==> src/rtl/uart_pkg.sv <==
// Shared UART definitions: frame geometry, state encoding and the parity helper
// used by both the transmit framer and the receiver state machine.
package uart_pkg;

  localparam int unsigned FRAME_BITS = 11;
  localparam int unsigned DATA_BITS  = 8;
  localparam int unsigned CNT_BITS   = $clog2(DATA_BITS);

  typedef enum logic [2:0] {
    ST_IDLE   = 3'd0,
    ST_START  = 3'd1,
    ST_DATA   = 3'd2,
    ST_PARITY = 3'd3,
    ST_STOP   = 3'd4
  } uart_state_t;

  function automatic logic parity_of(input logic [DATA_BITS-1:0] data, input logic odd);
    return (^data) ^ odd;
  endfunction

endpackage

==> src/rtl/uart_tx_framer_buf.sv <==
// One-entry holding buffer in front of the framer; parity is computed on accept
// so the framer never needs the raw byte and the parity at the same time.
module uart_tx_framer_buf
  import uart_pkg::*;
#(
  parameter bit PARITY_ODD = 1'b0
) (
  input  logic                 clk,
  input  logic                 reset,
  input  logic [DATA_BITS-1:0] Din,
  input  logic                 Din_valid,
  input  logic                 take,
  output logic                 Din_ready,
  output logic                 full,
  output logic [DATA_BITS-1:0] data,
  output logic                 par
);

  assign Din_ready = !full;

  // take only happens while full, so it can never collide with a handshake
  always_ff @(posedge clk or posedge reset) begin
    if (reset) begin
      full <= 1'b0;
      data <= '0;
      par  <= 1'b0;
    end else if (take) begin
      full <= 1'b0;
    end else if (Din_valid && !full) begin
      full <= 1'b1;
      data <= Din;
      par  <= parity_of(Din, PARITY_ODD);
    end
  end

endmodule

==> src/rtl/uart_tx_framer.sv <==
// UART transmit framer: start, 8 data bits LSB first, parity, stop, paced by
// an external baud enable, with a one-byte holding buffer for back-to-back frames.
module uart_tx_framer
  import uart_pkg::*;
#(
  parameter bit PARITY_ODD = 1'b0
) (
  input  logic                 clk,
  input  logic                 reset,
  input  logic                 ena,
  input  logic [DATA_BITS-1:0] Din,
  input  logic                 Din_valid,
  output logic                 Din_ready,
  input  logic                 Mreset,
  output logic                 Tx_out,
  output logic                 busy,
  output logic                 done
);

  uart_state_t          state, state_n;
  logic [CNT_BITS-1:0]  cnt, cnt_n;
  logic [DATA_BITS-1:0] shreg, shreg_n;
  logic                 par, par_n;
  logic                 tx_n, done_n;
  logic                 take;
  logic                 buf_full, buf_par;
  logic [DATA_BITS-1:0] buf_data;

  uart_tx_framer_buf #(
    .PARITY_ODD(PARITY_ODD)
  ) u_buf (
    .clk      (clk),
    .reset    (reset),
    .Din      (Din),
    .Din_valid(Din_valid),
    .take     (take),
    .Din_ready(Din_ready),
    .full     (buf_full),
    .data     (buf_data),
    .par      (buf_par)
  );

  assign busy = (state != ST_IDLE);

  always_comb begin
    state_n = state;
    cnt_n   = cnt;
    shreg_n = shreg;
    par_n   = par;
    tx_n    = Tx_out;
    done_n  = 1'b0;
    take    = 1'b0;
    // Abort ignores ena and is a no-op in IDLE so it cannot block a pending start
    if (Mreset && state != ST_IDLE) begin
      state_n = ST_IDLE;
      tx_n    = 1'b1;
    end else if (ena) begin
      unique case (state)
        ST_IDLE: begin
          if (buf_full) begin
            take    = 1'b1;
            state_n = ST_START;
            shreg_n = buf_data;
            par_n   = buf_par;
            tx_n    = 1'b0;
          end
        end
        ST_START: begin
          state_n = ST_DATA;
          cnt_n   = '0;
          tx_n    = shreg[0];
        end
        ST_DATA: begin
          if (cnt == CNT_BITS'(DATA_BITS - 1)) begin
            state_n = ST_PARITY;
            cnt_n   = '0;
            tx_n    = par;
          end else begin
            cnt_n   = cnt + CNT_BITS'(1);
            shreg_n = {1'b0, shreg[DATA_BITS-1:1]};
            tx_n    = shreg[1];
          end
        end
        ST_PARITY: begin
          state_n = ST_STOP;
          tx_n    = 1'b1;
        end
        ST_STOP: begin
          done_n = 1'b1;
          if (buf_full) begin
            take    = 1'b1;
            state_n = ST_START;
            shreg_n = buf_data;
            par_n   = buf_par;
            tx_n    = 1'b0;
          end else begin
            state_n = ST_IDLE;
            tx_n    = 1'b1;
          end
        end
        default: begin
          state_n = ST_IDLE;
          tx_n    = 1'b1;
        end
      endcase
    end
  end

  always_ff @(posedge clk or posedge reset) begin
    if (reset) begin
      state  <= ST_IDLE;
      cnt    <= '0;
      shreg  <= '0;
      par    <= 1'b0;
      Tx_out <= 1'b1;
      done   <= 1'b0;
    end else begin
      state  <= state_n;
      cnt    <= cnt_n;
      shreg  <= shreg_n;
      par    <= par_n;
      Tx_out <= tx_n;
      done   <= done_n;
    end
  end

endmodule

==> config.mk <==
export PLATFORM = asap7
export DESIGN_NAME = uart_tx_framer
export DESIGN_NICKNAME = d
export VERILOG_FILES = /design/src/rtl/uart_pkg.sv /design/src/rtl/uart_tx_framer_buf.sv /design/src/rtl/uart_tx_framer.sv
export SDC_FILE = /design/constraint.sdc
export NUM_CORES = 1
export LEC_CHECK = 0
export BUFFER_PORTS_ARGS = -buffer_cell BUFx2_ASAP7_75t_R
export CORE_MARGIN = 2
export CORE_UTILIZATION = 25
export CORNER = WC
export CTS_BUF_LIST = BUFx4_ASAP7_75t_R BUFx8_ASAP7_75t_R BUFx16f_ASAP7_75t_R
export DETAILED_ROUTE_END_ITERATION = 8
export HOLD_SLACK_MARGIN = 12.0
export REMOVE_ABC_BUFFERS = 1
export SYNTH_ARGS = -nofsm -noshare
export SYNTH_HDL_FRONTEND = slang
export SYNTH_SLANG_ARGS = --single-unit
==> constraint.sdc <==
# times in ps, capacitances in fF
create_clock -name clk -period 520 [get_ports clk]
set_input_delay 52 -clock clk [delete_from_list [all_inputs] [get_ports clk]]
set_output_delay 52 -clock clk [all_outputs]
set_load 0.5 [all_outputs]
==> results by group, run 1 <==
Run status
  – Status: finished clean

Detailed routing
  – M4 WL: roughly 36 microns
  – Vias/cell: 5.710
  – Final wirelength: 423 microns
  – Vias: 1553
  – Wire length per cell: about 1.6 microns
  – Wl on M2: 187 microns
  – Drt pass-1 iters: 2
  – Highest metal used: M5
  – Post-DRT Antenna Nets: 0
  – # DRC: 0
  – M3 routed WL: 194 microns
  – DRT iter0 DRCs: 40

Global route
  – Total track usage: 2.853%
  – Global-route wire length before repair: 691 microns
  – Largest net degree at the start of global routing: 19
  – Number of global-route vias before repair: 1455
  – Aggregate global routing overflow: 0

Worst setup path
  – Crit. End Element: register
  – Reg2reg setup slack: between 90 and 100 ps
  – CP Max Fanout: 9
  – Crit Reg-Reg Endpoint: shreg[7]
  – Worst r2r src: state[0]
  – WP data required: about 580 ps
  – Crit path DAT: 481 ps
  – Worst reg2reg path depth: 4
  – Startpoint types: register
  – WS Path Type: register to register
  – Setup crit start: state[0]

Clocking
  – CTS H-tree lvls: 1
  – CTS tree: built
  – Post-CTS Setup Bufs: 0
  – Root buf cell: BUFx4
  – CTS Buffer Depth: 2
  – Clk slew on worst S/H paths: 46 ps
  – CTS Buf Count: 3
  – CTS resizes: 0
  – Clk Latency, worst-skew pair: between 80 and 90 ps
  – CTS Sinks: 27
  – Hold buffer count at CTS: 10

Die
  – Die Y: about 14 microns
  – Core Rows: 34
  – Effective utilization at floorplan: 26.35%
  – Core ar.: 87.25 sq um
  – DIE AREA: roughly 180 sq um
  – Die width: 13.59 microns
  – IO Pins: 17

Cells and area
  – P&R area growth vs syn: 20.04%
  – Fin area: 27.60 sq um
  – Final nets: 218
  – Share of cells above drive strength 1: a little over a third
  – Post-layout util: around a third
  – # fillers: 426
  – Most common cell after layout, fill and taps aside: BUFx2
  – Most frequent cells in the layout: BUFx2, DFFASRHQNx1, TIEHIx1
  – Antenna diode instance count: 0

Power and ir drop
  – Pwr/cell area: just over 8000 mW/mm^2
  – Leak pwr: ~230 nW
  – Peak VDD IR: 0.002126 V
  – Final Total Pwr: 0.0002290 W

Yosys
  – Yosys reg bits: 27
  – Cell count after synthesis: 154
  – Post-synthesis compound-gate area fraction: 25.94%
  – Post-synthesis adder-cell area fraction: 0%
  – Simple-Gate Fraction of Synth Area: 17.12%
  – Avg Cell Area, Syn: 0.1493 sq um
  – Synthesized area: 22.99 sq um
  – Warnings, synthesis: 1
  – XOR/XNOR Fraction of Synth Area: between 5 and 6%
  – Main combinational cell family by area after synthesis: compound AO/OA/AOI/OAI gates
  – Register area share after synthesis: 44.51%
  – Synth cell types: 31

Hold path
  – Worst hold path depth: 3
  – Hold endpoint: u_buf.data[5]
  – Worst Hold Class: primary input to register
  – Hold Startpoint: Din[5]

STA
  – Worst Tran Pin Value: 249.8 ps
  – Setup TNS: 0 ps
  – Part of the cycle the worst path needs: approximately 82%
  – RSZ-0062 raised after global routing: no
  – Min cycle time layout: 426.0 ps
  – Worst slew margin: ~22%
  – Final setup vio count: 0
  – Slew Viols, Final: 0
  – Final Hold Fails: 0
  – Clock Skews: between 5 and 6 ps
  – Max Fclk: 2.348 GHz

Place
  – Dpl hpwl: 314.9 microns
  – DP Area: between 20 and 30 sq um
  – Port Buf Inserts: 16
  – Placer Congestion: ~0.54

Flow run
  – Max Cap Viol: 0
-- worst max-delay path by stage --
stage / to / slack, ps
3_5_place_dp: shreg[7] / 92
2_1_floorplan: shreg[7] / 95
5_1_grt: shreg[7] / 78
3_3_place_gp: shreg[7] / 99
6_report: shreg[7] / 94
4_1_cts: shreg[7] / 94
-- layer usage --
metal / up-vias / GRT usage (%)
M4: 6 / 1.283
M3: 65 / 5.351
M1: 601 / -
M6: 0 / 0
M5: 0 / 0.4451
M7: - / 0
M2: 881 / 6.815
-- cells in the mapped netlist --
master       instances  area (sq um)
INVx1               13        0.5686
OA21x2              21         2.143
NAND2x1             12         1.050
XOR2x2               1        0.1604
OR2x2                2        0.1750
NOR2x1               1       0.08748
TIEHIx1              1       0.04374
NAND3x2              1        0.2916
AOI21x1              3        0.3499
OA211x2              3        0.3499
AND2x2               6        0.5249
OAI21x1              7        0.8165
XNOR2x1              1        0.1750
AO32x1               2        0.2333
DFFASRHQNx1         27         10.24
NAND2x2              1        0.1458
AND4x1               3        0.3062
BUFx12f              1        0.2624
AND2x4               1        0.1458
AND3x1               3        0.2624
NAND3x1              1        0.1604
AND5x1               2        0.2333
BUFx3                2        0.1750
AOI22x1              1        0.1458
BUFx6f               2        0.2916
XNOR2x2              6        0.9623
AO21x1              22         1.925
OR3x1                1       0.08748
NOR3x1               1        0.1604
OR4x1                3        0.3062
BUFx2                3        0.2187
-- cell type report --
class	count	area (sq um)	area share [%]
multi-input cells	105	11.20	40.57
flip-flops and latches	27	10.24	37.08
repair buffers	28	2.041	7.396
well taps	68	1.983	7.184
tie cells	27	1.181	4.279
inverters	13	0.5686	2.060
clock buffers	3	0.3062	1.109
clock inverters	1	0.08748	0.3170
-- kinds of logic after synthesis --
group,count (synthesis)
buf+inv,21
flops,27
other cells,1
simple gates,38
xor+xnor,8
compound gates,59
-- where the power goes --
| part | leakage [nW] | internal, W | switching, W |
|---|---|---|---|
| registers | 65.7 | 0.0000755 | 0.0000186 |
| clock network | 6.36 | 0.00000902 | 0.0000156 |
| logic | 162 | 0.0000594 | 0.0000506 |
| total | 234 | 0.000144 | 0.0000848 |
-- worst max-delay path: stages, from the launching register on --
cell         delay (ps)
DFFASRHQNx1         156
AND2x2               65
AO32x1               81
OA211x2              79
AOI21x1              19
-- state kept, by name (all words and copies together), names as in the netlist --
register,count
u_buf.par,1
cnt,3
u_buf.full,1
Tx_out,1
done,1
shreg,8
state,3
u_buf.data,8
par,1
-- per-stage QoR --
stage | hold WS (ps) | std cells | setup slack [ps]
2_1_floorplan | 66.85 | 172 | 94.53
3_3_place_gp | 83.09 | 258 | 98.83
3_5_place_dp | 84.45 | 258 | 91.58
4_1_cts | 25.05 | 272 | 93.65
5_1_grt | 23.92 | 272 | 78.29
6_report | 25.49 | 272 | 94.02
Power figures use the tool's default switching activity.
==> run 2: changes to the inputs <==
==> constraint.sdc (replaced) <==
# times in ps, capacitances in fF
create_clock -name clk -period 340 [get_ports clk]
set_input_delay 34 -clock clk [delete_from_list [all_inputs] [get_ports clk]]
set_output_delay 34 -clock clk [all_outputs]
set_load 0.5 [all_outputs]
==> run 2 against run 1 <==
The flow now finishes with violations (negative setup slack). Total power up 70%. Final cell count up 13%. Register-to-register slack lost 110 ps. Global-route usage is 0.26 points higher. Clock-buffer cell count did not move. Final area grew 12%. Sequential share of layout area shrank 3.9 points. Sequential cell count unchanged. Clock power is 61% higher. Via count rose by 7.9%. Combinational power increased by 95%. Non-clock buffer count is 35 higher. Critical path type is now register to primary output. Critical endpoint is now busy. Largest cell class unchanged.
==> results by group, run 2 (synthesis results as in run 1) <==
Run status
  – Status: finished, violations left
  – Failing checks: negative setup slack

Clocking
  – Clk slew on worst S/H paths: 51 ps
  – CTS Buffer Depth: 2
  – Clk Latency, worst-skew pair: 83 ps
  – CTS Sinks: 27
  – CTS H-tree lvls: 1
  – CTS Buf Count: 3
  – CTS tree: built
  – Root buf cell: BUFx4

Detailed routing
  – # DRC: 0
  – Wire length per cell: 1.495 microns
  – Final wirelength: 459 microns
  – Vias/cell: 5.459
  – Post-DRT Antenna Nets: 0
  – Wl on M2: around 190 microns
  – M4 WL: 40 microns
  – DRT iter0 DRCs: between 40 and 50
  – M3 routed WL: 226 microns
  – Vias: roughly 1700
  – Drt pass-1 iters: 3

STA
  – Clock Skews: 7.743 ps
  – Part of the cycle the worst path needs: 106.4%
  – Hold WS: around 12 ps
  – Min cycle time layout: 361.9 ps
  – Slew Viols, Final: 0
  – Worst slew margin: 66.37%
  – Worst Tran Pin Value: 107.6 ps
  – Final Hold Fails: 0
  – Setup TNS: -159.9 ps
  – RSZ-0062 raised after global routing: yes
  – Worst setup margin: -21.91 ps
  – Final setup vio count: 14
  – Max Fclk: 2.763 GHz

Place
  – Dpl hpwl: approximately 360 microns
  – Port Buf Inserts: 16
  – Pre-CTS setup slack: -17.65 ps
  – Placer Congestion: 0.5613
  – DP Area: 28.61 sq um

Flow run
  – Max Cap Viol: 0

Worst setup path
  – Startpoint types: register
  – Crit-path cells: BUFx6f > NAND3x2 > BUFx3 > BUFx6f
  – Crit. End Element: primary output
  – WP data required: 306 ps
  – WS Path Type: register to primary output
  – CP Max Fanout: 5
  – Slowest CP cell: DFFASRHQNx1
  – CP bufs+invs: 3
  – Max incr delay on CP: 126 ps
  – Crit path DAT: 328 ps
  – Crit-path leading delay family: flip-flops
  – Most numerous cell on the critical path: BUFx6f

Cells and area
  – Most frequent cells in the layout: BUFx2, DFFASRHQNx1, TIEHIx1
  – Fin area: 30.81 sq um
  – # fillers: 396
  – Register cell area after layout: 10.24 sq um
  – Multi-input gate area: 11.37 sq um
  – Antenna diode instance count: 0
  – Share of cells above drive strength 1: 46.03%
  – Largest registers: shreg x8, u_buf.data x8
  – P&R area growth vs syn: 33.99%
  – Most common cell after layout, fill and taps aside: BUFx2
  – Final nets: 253

Global route
  – Aggregate global routing overflow: 0
  – Largest net degree at the start of global routing: 19
  – Total track usage: 3.114%
  – Number of global-route vias before repair: 1587
  – Global-route wire length before repair: 746 microns

Power and ir drop
  – Peak VDD IR: roughly 0.0035 V
  – Pwr/cell area: roughly 13000 mW/mm^2
  – Leak pwr: 290.1 nW
  – Final Total Pwr: between 0.0003 and 0.0004 W

Die
  – Die width: 13.59 microns
  – Die Y: 13.59 microns
  – Core Rows: 34
  – DIE AREA: 184.7 sq um
  – Core ar.: just under 90 sq um
  – IO Pins: 17
  – Effective utilization at floorplan: 26.35%

Hold path
  – Worst Hold Class: primary input to asynchronous set/reset pin
## run 2: worst paths after layout
kind	start	endpoint	slack (ps)	cells past startpoint
max	state[1]	busy	-22	4
min	reset	u_buf.par	12	4
max reg2reg	state[1]	state[0]	-20	6
min reg2reg	shreg[7]	shreg[7]	83	1
max in group asynchronous	reset	shreg[3]	214	5
min in group clk	Mreset	state[1]	16	3
## run 2: cell type report
type                            count  area share (%)
Clock buffer                        3          0.9938
Clock inverter                      1          0.3786
Inverter                           13           1.846
Multi-Input combinational cell    105           36.91
Sequential cell                    27           33.22
Tap cell                           68           6.436
Tie cell                           27           3.833
Timing Repair Buffer               63           16.37
## run 2: per-layer routing
layer	part of all wire (%)	track usage [%]	vias up
M1	-	-	671
M2	41	6.916	933
M3	49	6.259	68
M4	8.7	1.413	4
M5	0.87	0.5119	0
M6	0	0	0
M7	0	0	-
## run 2: stage by stage
| stage | instances | util, % |
|---|---|---|
| global placement | 283 | 32.79 |
| floorplan | 172 | - |
| global route | 307 | 35.31 |
| detailed placement | 283 | 32.79 |
| finish | 307 | 35.31 |
| CTS | 308 | 35.31 |
## run 2: what timing repair did
| action | in CTS | in global routing |
|---|---|---|
| hold endpoints to repair | 14 | 0 |
| setup buffers | 1 | 0 |
| pin swaps | 12 | 4 |
| setup endpoints to repair | 14 | 17 |
| gates resized for setup | 3 | 2 |
| hold buffers | 20 | 0 |
| gates cloned | 0 | 0 |
## run 2: worst reg2reg max path: cells and delay by family, from the launching register on
kind                   cells  stage delay, ps
and+or+nand+nor            2              61
AOI/OAI and AO/OA          2              72
buffers and inverters      2              77
DFF                        1             126
## run 2: report_power, final
group	switching (W)	internal [W]	total, W
Combinational	0.0000941	0.000119	0.000214
Clock	0.0000251	0.0000145	0.0000396
Sequential	0.0000215	0.000115	0.000137
Total	0.000141	0.000249	0.000390
